**src/rtl/fifo_arb_pkg.sv**
```systemverilog
// Shared types and width helpers for the FIFO read-port arbiter.
package fifo_arb_pkg;

  typedef enum logic [1:0] {
    IDLE  = 2'd0,
    ISSUE = 2'd1,
    WAIT  = 2'd2
  } state_t;

  // Bits needed to hold a counter that may reach max_val.
  function automatic int cnt_width(input int max_val);
    return (max_val < 1) ? 1 : $clog2(max_val + 1);
  endfunction

endpackage

```
**src/rtl/rr_pick.sv**
```systemverilog
// Combinational round-robin picker: first set request at or after rr_ptr, wrapping.
module rr_pick #(
  parameter int N_REQ = 4,
  parameter int IDX_W = 2
) (
  input  logic [N_REQ-1:0] req,
  input  logic [IDX_W-1:0] rr_ptr,
  output logic [N_REQ-1:0] win,
  output logic [IDX_W-1:0] win_idx
);

  logic             found;
  logic [IDX_W:0]   sum;
  logic [IDX_W-1:0] cand;

  always_comb begin
    win     = '0;
    win_idx = '0;
    found   = 1'b0;
    sum     = '0;
    cand    = '0;
    for (int k = 0; k < N_REQ; k++) begin
      // Wrap by subtraction so non-power-of-two N_REQ works.
      sum = {1'b0, rr_ptr} + (IDX_W+1)'(k);
      if (sum >= (IDX_W+1)'(N_REQ)) sum = sum - (IDX_W+1)'(N_REQ);
      cand = sum[IDX_W-1:0];
      if (!found && req[cand]) begin
        found   = 1'b1;
        win_idx = cand;
        win     = N_REQ'(1) << cand;
      end
    end
  end

endmodule

```
**src/rtl/fifo_rd_arbiter.sv**
```systemverilog
// Round-robin arbiter sharing the gray FIFO read port among N_REQ consumers,
// with bursts of up to BURST_MAX words per grant and a sticky read timeout.
module fifo_rd_arbiter
  import fifo_arb_pkg::*;
#(
  parameter int N_REQ     = 4,
  parameter int DATA_W    = 8,
  parameter int BURST_MAX = 4,
  parameter int TIMEOUT   = 8
) (
  input  logic              rd_clk,
  input  logic              rst_,
  input  logic [N_REQ-1:0]  req,
  output logic [N_REQ-1:0]  gnt,
  output logic              rd_req_,
  input  logic              empty,
  input  logic              rd_valid,
  input  logic [DATA_W-1:0] rd_data,
  output logic [DATA_W-1:0] dout,
  output logic [N_REQ-1:0]  dout_vld,
  output logic              timeout_err
);

  localparam int IDX_W = $clog2(N_REQ);
  localparam int BC_W  = cnt_width(BURST_MAX);
  localparam int WC_W  = cnt_width(TIMEOUT);

  state_t           state, state_nxt;
  logic [IDX_W-1:0] rr_ptr;
  logic [IDX_W-1:0] w;
  logic [IDX_W-1:0] w_inc;
  logic [BC_W-1:0]  burst_cnt;
  logic [BC_W-1:0]  burst_inc;
  logic             burst_more;
  logic [WC_W-1:0]  wait_cnt;

  logic [N_REQ-1:0] pick;
  logic [IDX_W-1:0] pick_idx;

  logic take_grant;
  logic release_gnt;
  logic word_in;
  logic do_timeout;
  logic clr_wait;

  rr_pick #(
    .N_REQ (N_REQ),
    .IDX_W (IDX_W)
  ) u_rr_pick (
    .req     (req),
    .rr_ptr  (rr_ptr),
    .win     (pick),
    .win_idx (pick_idx)
  );

  assign burst_inc  = burst_cnt + BC_W'(1);
  assign burst_more = (burst_inc < BC_W'(BURST_MAX));
  assign w_inc      = (w == IDX_W'(N_REQ - 1)) ? '0 : (w + IDX_W'(1));

  always_comb begin
    state_nxt   = state;
    take_grant  = 1'b0;
    release_gnt = 1'b0;
    word_in     = 1'b0;
    do_timeout  = 1'b0;
    clr_wait    = 1'b0;
    rd_req_     = 1'b1;
    case (state)
      IDLE: begin
        if ((|req) && !empty) begin
          take_grant = 1'b1;
          state_nxt  = ISSUE;
        end
      end
      ISSUE: begin
        if (!empty) begin
          rd_req_   = 1'b0;
          clr_wait  = 1'b1;
          state_nxt = WAIT;
        end else begin
          release_gnt = 1'b1;
          state_nxt   = IDLE;
        end
      end
      WAIT: begin
        // A returning word wins over a timeout landing on the same cycle.
        if (rd_valid) begin
          word_in = 1'b1;
          if (req[w] && !empty && burst_more) begin
            state_nxt = ISSUE;
          end else begin
            release_gnt = 1'b1;
            state_nxt   = IDLE;
          end
        end else if (wait_cnt == WC_W'(TIMEOUT - 1)) begin
          do_timeout  = 1'b1;
          release_gnt = 1'b1;
          state_nxt   = IDLE;
        end
      end
      default: state_nxt = IDLE;
    endcase
  end

  always_ff @(posedge rd_clk) begin
    if (!rst_) begin
      state       <= IDLE;
      gnt         <= '0;
      w           <= '0;
      rr_ptr      <= '0;
      burst_cnt   <= '0;
      wait_cnt    <= '0;
      dout        <= '0;
      dout_vld    <= '0;
      timeout_err <= 1'b0;
    end else begin
      state    <= state_nxt;
      dout_vld <= '0;
      if (take_grant) begin
        gnt       <= pick;
        w         <= pick_idx;
        burst_cnt <= '0;
      end
      if (release_gnt) begin
        gnt    <= '0;
        rr_ptr <= w_inc;
      end
      if (clr_wait) begin
        wait_cnt <= '0;
      end else if (state == WAIT) begin
        wait_cnt <= wait_cnt + WC_W'(1);
      end
      if (word_in) begin
        dout      <= rd_data;
        dout_vld  <= gnt;
        burst_cnt <= burst_inc;
      end
      if (do_timeout) begin
        timeout_err <= 1'b1;
      end
    end
  end

endmodule

```
**config.mk**
```make
export PLATFORM = asap7
export DESIGN_NAME = fifo_rd_arbiter
export DESIGN_NICKNAME = d
export VERILOG_FILES = /design/src/rtl/fifo_arb_pkg.sv /design/src/rtl/rr_pick.sv /design/src/rtl/fifo_rd_arbiter.sv
export SDC_FILE = /design/constraint.sdc
export NUM_CORES = 1
export LEC_CHECK = 0
export BUFFER_PORTS_ARGS = -buffer_cell BUFx2_ASAP7_75t_R
export CAP_MARGIN = 10
export CORE_AREA = 0.8 0.8 8.5 11.8
export CORNER = WC
export CTS_CLUSTER_SIZE = 12
export DETAILED_ROUTE_END_ITERATION = 12
export DIE_AREA = 0 0 9.3 12.6
export PLACE_DENSITY = 0.54
export REMOVE_ABC_BUFFERS = 1
export SLEW_MARGIN = 10
export SYNTH_ARGS = -nofsm -noshare
export SYNTH_HDL_FRONTEND = slang
export SYNTH_SLANG_ARGS = --single-unit
export TNS_END_PERCENT = 50
```
**constraint.sdc**
```tcl
# times in ps, capacitances in fF
create_clock -name rd_clk -period 780 [get_ports rd_clk]
set_input_delay 156 -clock rd_clk [delete_from_list [all_inputs] [get_ports rd_clk]]
set_output_delay 156 -clock rd_clk [all_outputs]
set_load 2 [all_outputs]
```
# After elaboration in Yosys (flattened, before gate mapping)

Cells that the tools add are included.

$add $sub $neg: 10
Multipliers: 0
Divide/modulo/power cells: 0
$lt $le $gt $ge: 10
Eq/ne operators: 6
Shift-type cells: 4
Muxes and demuxes: 48
Bitwise operators: 1
Reductions and logical operators: 17

Operators by type and width:

| operator            | number |
|---|---|
| $mux 2              | 13 |
| $mux 1              | 22 |
| $mux 4              | 4 |
| $shl 1x2->4 const A | 4 |
| $lt 2x3->1 const B  | 5 |
| $bmux 1 s2          | 5 |
| $ge 3x3->1 const B  | 3 |
| $sub 2x1->2 const B | 4 |
| $add 2x2->3 const B | 2 |
| $logic_and 1x1->1   | 6 |
| $mux 3              | 2 |
| $pmux 2 s3          | 1 |
| $add 4x1->4 const B | 1 |
| $eq 2x2->1 const B  | 2 |
| $eq 4x3->1 const B  | 1 |
| $logic_not 1->1     | 4 |
| $reduce_and 2->1    | 2 |
| $reduce_or 2->1     | 2 |
| $reduce_or 4->1     | 1 |
| $add 2x1->3 const B | 1 |
| $add 3x1->3 const B | 1 |
| $ge 2x3->1 const B  | 1 |
| $lt 3x3->1 const B  | 1 |
| $ne 3x3->1 const B  | 1 |
| 7 further kinds     | 7 |

Bits in registers: 30
Latch bits: 0
Bits in writable memories: 0
Memory bits (read-only): 0
Output and inout bits: 18
Word-level logic and storage cells: 105
Memories kept: 0

# Longest topological paths before layout

Depth in word-level cells: 14
Gate-level depth with buffers: 7
Mapped depth without buffers: 5

# Cells and area by module

Synthesis repeated with hierarchy kept, for this count alone.

Cell total of the unflattened synthesis: 206
Area total of the unflattened synthesis: 25.194 um2

By module, submodules not included:

| module          | times used | cells an instance | area an instance (um2) |
|---|---|---|---|
| fifo_rd_arbiter | 1          | 172               | 21.433 |
| rr_pick         | 1          | 34                | 3.762 |

# Worst setup path after synthesis

Ideal clock, no wire load.

Path kind: in2reg
Start: in req[0]
End: reg rr_ptr[1]
Library setup time: 26.9 ps
Data arrival time: 434.0 ps
Path slack: 319.1 ps
Cell stages on the path: 7
Path buffers: 2
Cells stage by stage: BUFx6f > NAND2x1 > OA211x2 > OR4x1 > AOI21x1 > OA211x2 > BUFx6f

Cells in the longest elaborated chain, start to end: 7

RTL lines:

| item                            | line                   | text |
|---|---|---|
| start: declaration              | fifo_rd_arbiter.sv:13  | `input logic [N_REQ-1:0] req,` |
| $bmux 1 s2                      | fifo_rd_arbiter.sv:89  | `if (req[w] && !empty && burst_more) begin` |
| $mux 1 (implied by the code)    | fifo_rd_arbiter.sv:89  |  |
| $logic_and 1x1->1 (2 in series) | fifo_rd_arbiter.sv:89  |  |
| $mux 1                          | fifo_rd_arbiter.sv:89  |  |
| $mux 1                          | fifo_rd_arbiter.sv:87  | `if (rd_valid) begin` |
| $pmux 1 s2                      | fifo_rd_arbiter.sv:68  | `case (state)` |
| end signal: assignment          | fifo_rd_arbiter.sv:126 | `rr_ptr <= w_inc;` |
| end: declaration                | fifo_rd_arbiter.sv:29  | `logic [IDX_W-1:0] rr_ptr;` |

No other way between the ends. The select of a mux whose other input is x is not followed.
A chain may end at the register's enable or synchronous reset.

# Worst setup path in the final report

Start: reg state[1]
End: out rd_req_

Cells in the longest elaborated chain, start to end: 2

RTL lines:

| item                     | line                   | text |
|---|---|---|
| start: declaration       | fifo_rd_arbiter.sv:28  | `state_t state, state_nxt;` |
| start signal: assignment | fifo_rd_arbiter.sv:117 | `state <= state_nxt;` |
| $eq 2x1->1               | fifo_rd_arbiter.sv:68  |  |
| $mux 1                   | fifo_rd_arbiter.sv:68  |  |
| end: declaration         | fifo_rd_arbiter.sv:15  | `output logic rd_req_,` |

No other way between the ends.

==> results.sh <==
export IMPL_drtAntennaViolNets=0
export IMPL_final_nets=231
export IMPL_die_area_um2=117
export IMPL_m4_length_um=31
export IMPL_min_period_over_period_pct=63.6
export IMPL_m2_usage_pct=9.03
export IMPL_vias=1695
export IMPL_num_antenna_cells=0
export IMPL_seq_power_share_pct=48.0
export IMPL_grt_use_m3_pct=9.85
export IMPL_yosysWarnings=1
export IMPL_ys_types=24
export IMPL_yosysMostFrequentCell="INVx1"
export IMPL_final_hold_violation_count=0
export IMPL_cpMaxStageDelayCell="DFFHQNx1"
export IMPL_syn_area_um2=24.1
export IMPL_worstSkewPairLatency_ps=76
export IMPL_grt_start_max_net_pins=28
export IMPL_ctsResizeCount=0
export IMPL_grt_pass1_vias=1562
export IMPL_area_delta_synth_final_pct=13.9
export IMPL_hp_class="reg -> reg"
export IMPL_wl_m3_um=226
export IMPL_numCtsBuffers=5
export IMPL_ctsHoldBuffers=0
export IMPL_start_util_pct=29.1
export IMPL_layout_drive_gt1_share_pct=39.1
export IMPL_drc=0
export IMPL_rsz0062_at_grt="false"
export IMPL_irDropWorstVdd_mv=0.861
export IMPL_worstMarginPinSlew_ps=225
export IMPL_place_gp_congestion=0.483
export IMPL_switching_share_pct=24.0
export IMPL_wl_per_cell_um=1.45
export IMPL_criticalPathCategory="reg -> out"
export IMPL_p_per_area_mw_per_mm2=2960
export IMPL_ios=34
export IMPL_grt_busiest_layer="M3"
export IMPL_drt_m2_wl_um=158
export IMPL_synth_main_ff_cell="DFFHQNx1"
export IMPL_cts_buffer_depth=2
export IMPL_dpl_cell_area_um2=26.5
export IMPL_firstDrtPassIters=2
export IMPL_synthTopCellsByCount="INVx1 (31), DFFHQNx1 (30), OA211x2 (20)"
export IMPL_ys_ff_latch=30
export IMPL_clkTransAtPathRegs_ps=30
export IMPL_synthCells=199
export IMPL_vias_per_cell=5.75
export IMPL_crit_path_end_kind="output port"
export IMPL_pwr_share_clk_pct=36.2
export IMPL_max_slew_margin_pct=29.8
export IMPL_dieHeight_um=12.6
export IMPL_final_util_pct=33.2
export IMPL_finalMaxSlewViolations=0
export IMPL_required_ps=624
export IMPL_cp_start_kind="flip-flop"
export IMPL_p_comb_share_pct=15.8
export IMPL_cts_max_level=2
export IMPL_fin_setup_tns_ps=0
export IMPL_grt_usage_pct=4.54
export IMPL_hpwl_um=314
export IMPL_finalCriticalPeriod_ps=496
export IMPL_cp_cell_sequence="INVx1 -> OR3x1 -> BUFx2"
export IMPL_p_sw_uw=19.5
export IMPL_use_m4_pct=1.77
export IMPL_fin_skew_ps=4.18
export IMPL_status="finished, final reports clean"
export IMPL_max_cap_violations=0
export IMPL_root_buffer="BUFx4"
export IMPL_synthArstFlopShare_pct=0
export IMPL_die_w_um=9.30
export IMPL_drt_iter0_markers=40
export IMPL_placement_io_buffers=33
export IMPL_syn_area_per_cell_um2=0.121
export IMPL_critPathMaxStageDelay_ps=101
export IMPL_cts_setup_buffers=0
export IMPL_arrival_ps=340
export IMPL_fill_cells=413
export IMPL_grt_pass1_wl_um=684
export IMPL_intPower_uw=61.4
export IMPL_path_max_fanout=6
export IMPL_cts_sinks=30
export IMPL_rows=40
export IMPL_fin_area_um2=27.5
export IMPL_cts_tree="built"
export IMPL_coreArea_um2=82.8
export IMPL_netlist_area_leader_share_pct=36.3
export IMPL_ys_seq_area_share_pct=36.3
export IMPL_setup_viol=0
export IMPL_yosys_area_top_type="DFFHQNx1"
export IMPL_overflow=0
export IMPL_routed_wl_um=428
export IMPL_ys_top_cells_by_area="DFFHQNx1 (36%), OA211x2 (9.7%), INVx1 (5.6%), AND3x1 (5.4%), BUFx2 (4.8%)"
export IMPL_p_leak_uw=0.330
export IMPL_fmax_mhz=2020
## cells in the final DEF, fill, tap and decap left out, drive strengths merged
cell    synthesis  routed
AND3           15      15
AND4            7       7
AO21            9       9
AO211           2       2
AO22            2       2
AOI21           4       4
BUF            24      40
DFFHQN         30      30
INV            32      32
NAND2          11      11
NOR2            6       6
OA21            6       6
OA211          20      20
OA22            1       1
OAI21           4       4
OR2            11      11
OR3             7       7
OR4             4       4
OR5             1       1
XNOR2           1       1
XOR2            2       2
## sequential cells by signal, summed over array words and instances, names as in the netlist
name / cells
timeout_err: 1
state: 2
burst_cnt: 3
dout: 8
wait_cnt: 4
rr_ptr: 2
w: 2
gnt: 4
dout_vld: 4
## critical path: cells and delay by family (launching register included)
family	cells	cell delay (ps)
AND/OR/NAND/NOR	1	73
flip-flops	1	101
buffers and inverters	2	87
## through the flow
step                      hold WS, ps  power (uW)  std cells  setup WS, ps
after floorplan                  95.1        49.3        175           356
after CTS                        88.2        81.9        295           282
after global placement           92.5        53.2        288           296
after global routing             94.4        84.1        295           268
final                            86.7        81.2        295           284
after detailed placement         91.8        53.2        288           289
## final cells by class
type | count | area, um2 | area share [%]
Timing Repair Buffer | 33 | 2.41 | 8.76
Sequential cell | 30 | 8.75 | 31.9
Tap cell | 80 | 2.33 | 8.50
Inverter | 32 | 1.41 | 5.15
Multi-Input combinational cell | 113 | 11.6 | 42.4
Clock buffer | 7 | 0.919 | 3.35
## worst paths after layout
path / slack, ps / to / from / cells after the start
worst min-delay path: 87 / dout_vld[3] / gnt[3] / 2
worst max-delay path: 284 / rd_req_ / state[1] / 3
worst min register to register: 87 / dout_vld[3] / gnt[3] / 2
worst max register to register: 350 / rr_ptr[0] / state[1] / 4
## metal layers
layer | part of all wire, % | vias to the layer above
M1 | - | 691
M2 | 37 | 899
M3 | 53 | 82
M4 | 7.2 | 23
M5 | 2.6 | 0
M6 | 0 | 0
M7 | 0 | -
## kinds of logic (layout without fill, tap and decap cells)
kind of cell | after synthesis | in the layout | synth area share [%]
AOI/OAI and AO/OA | 48 | 48 | 23.0
xor gates and xnor gates | 3 | 3 | 2.00
DFF | 30 | 30 | 36.3
buffers and inverters | 56 | 72 | 15.4
and+or+nand+nor | 62 | 62 | 23.3
## power groups by stage
stage          clock (uW)  sequential [uW]  combinational [uW]
2_1_floorplan           0             40.1                9.19
3_3_place_gp            0             40.3                12.9
3_5_place_dp            0             40.3                12.9
4_1_cts              30.0             38.9                12.9
5_1_grt              31.5             39.0                13.5
6_report             29.4             39.0                12.9
No activity file was read; power rests on OpenSTA's default activity.
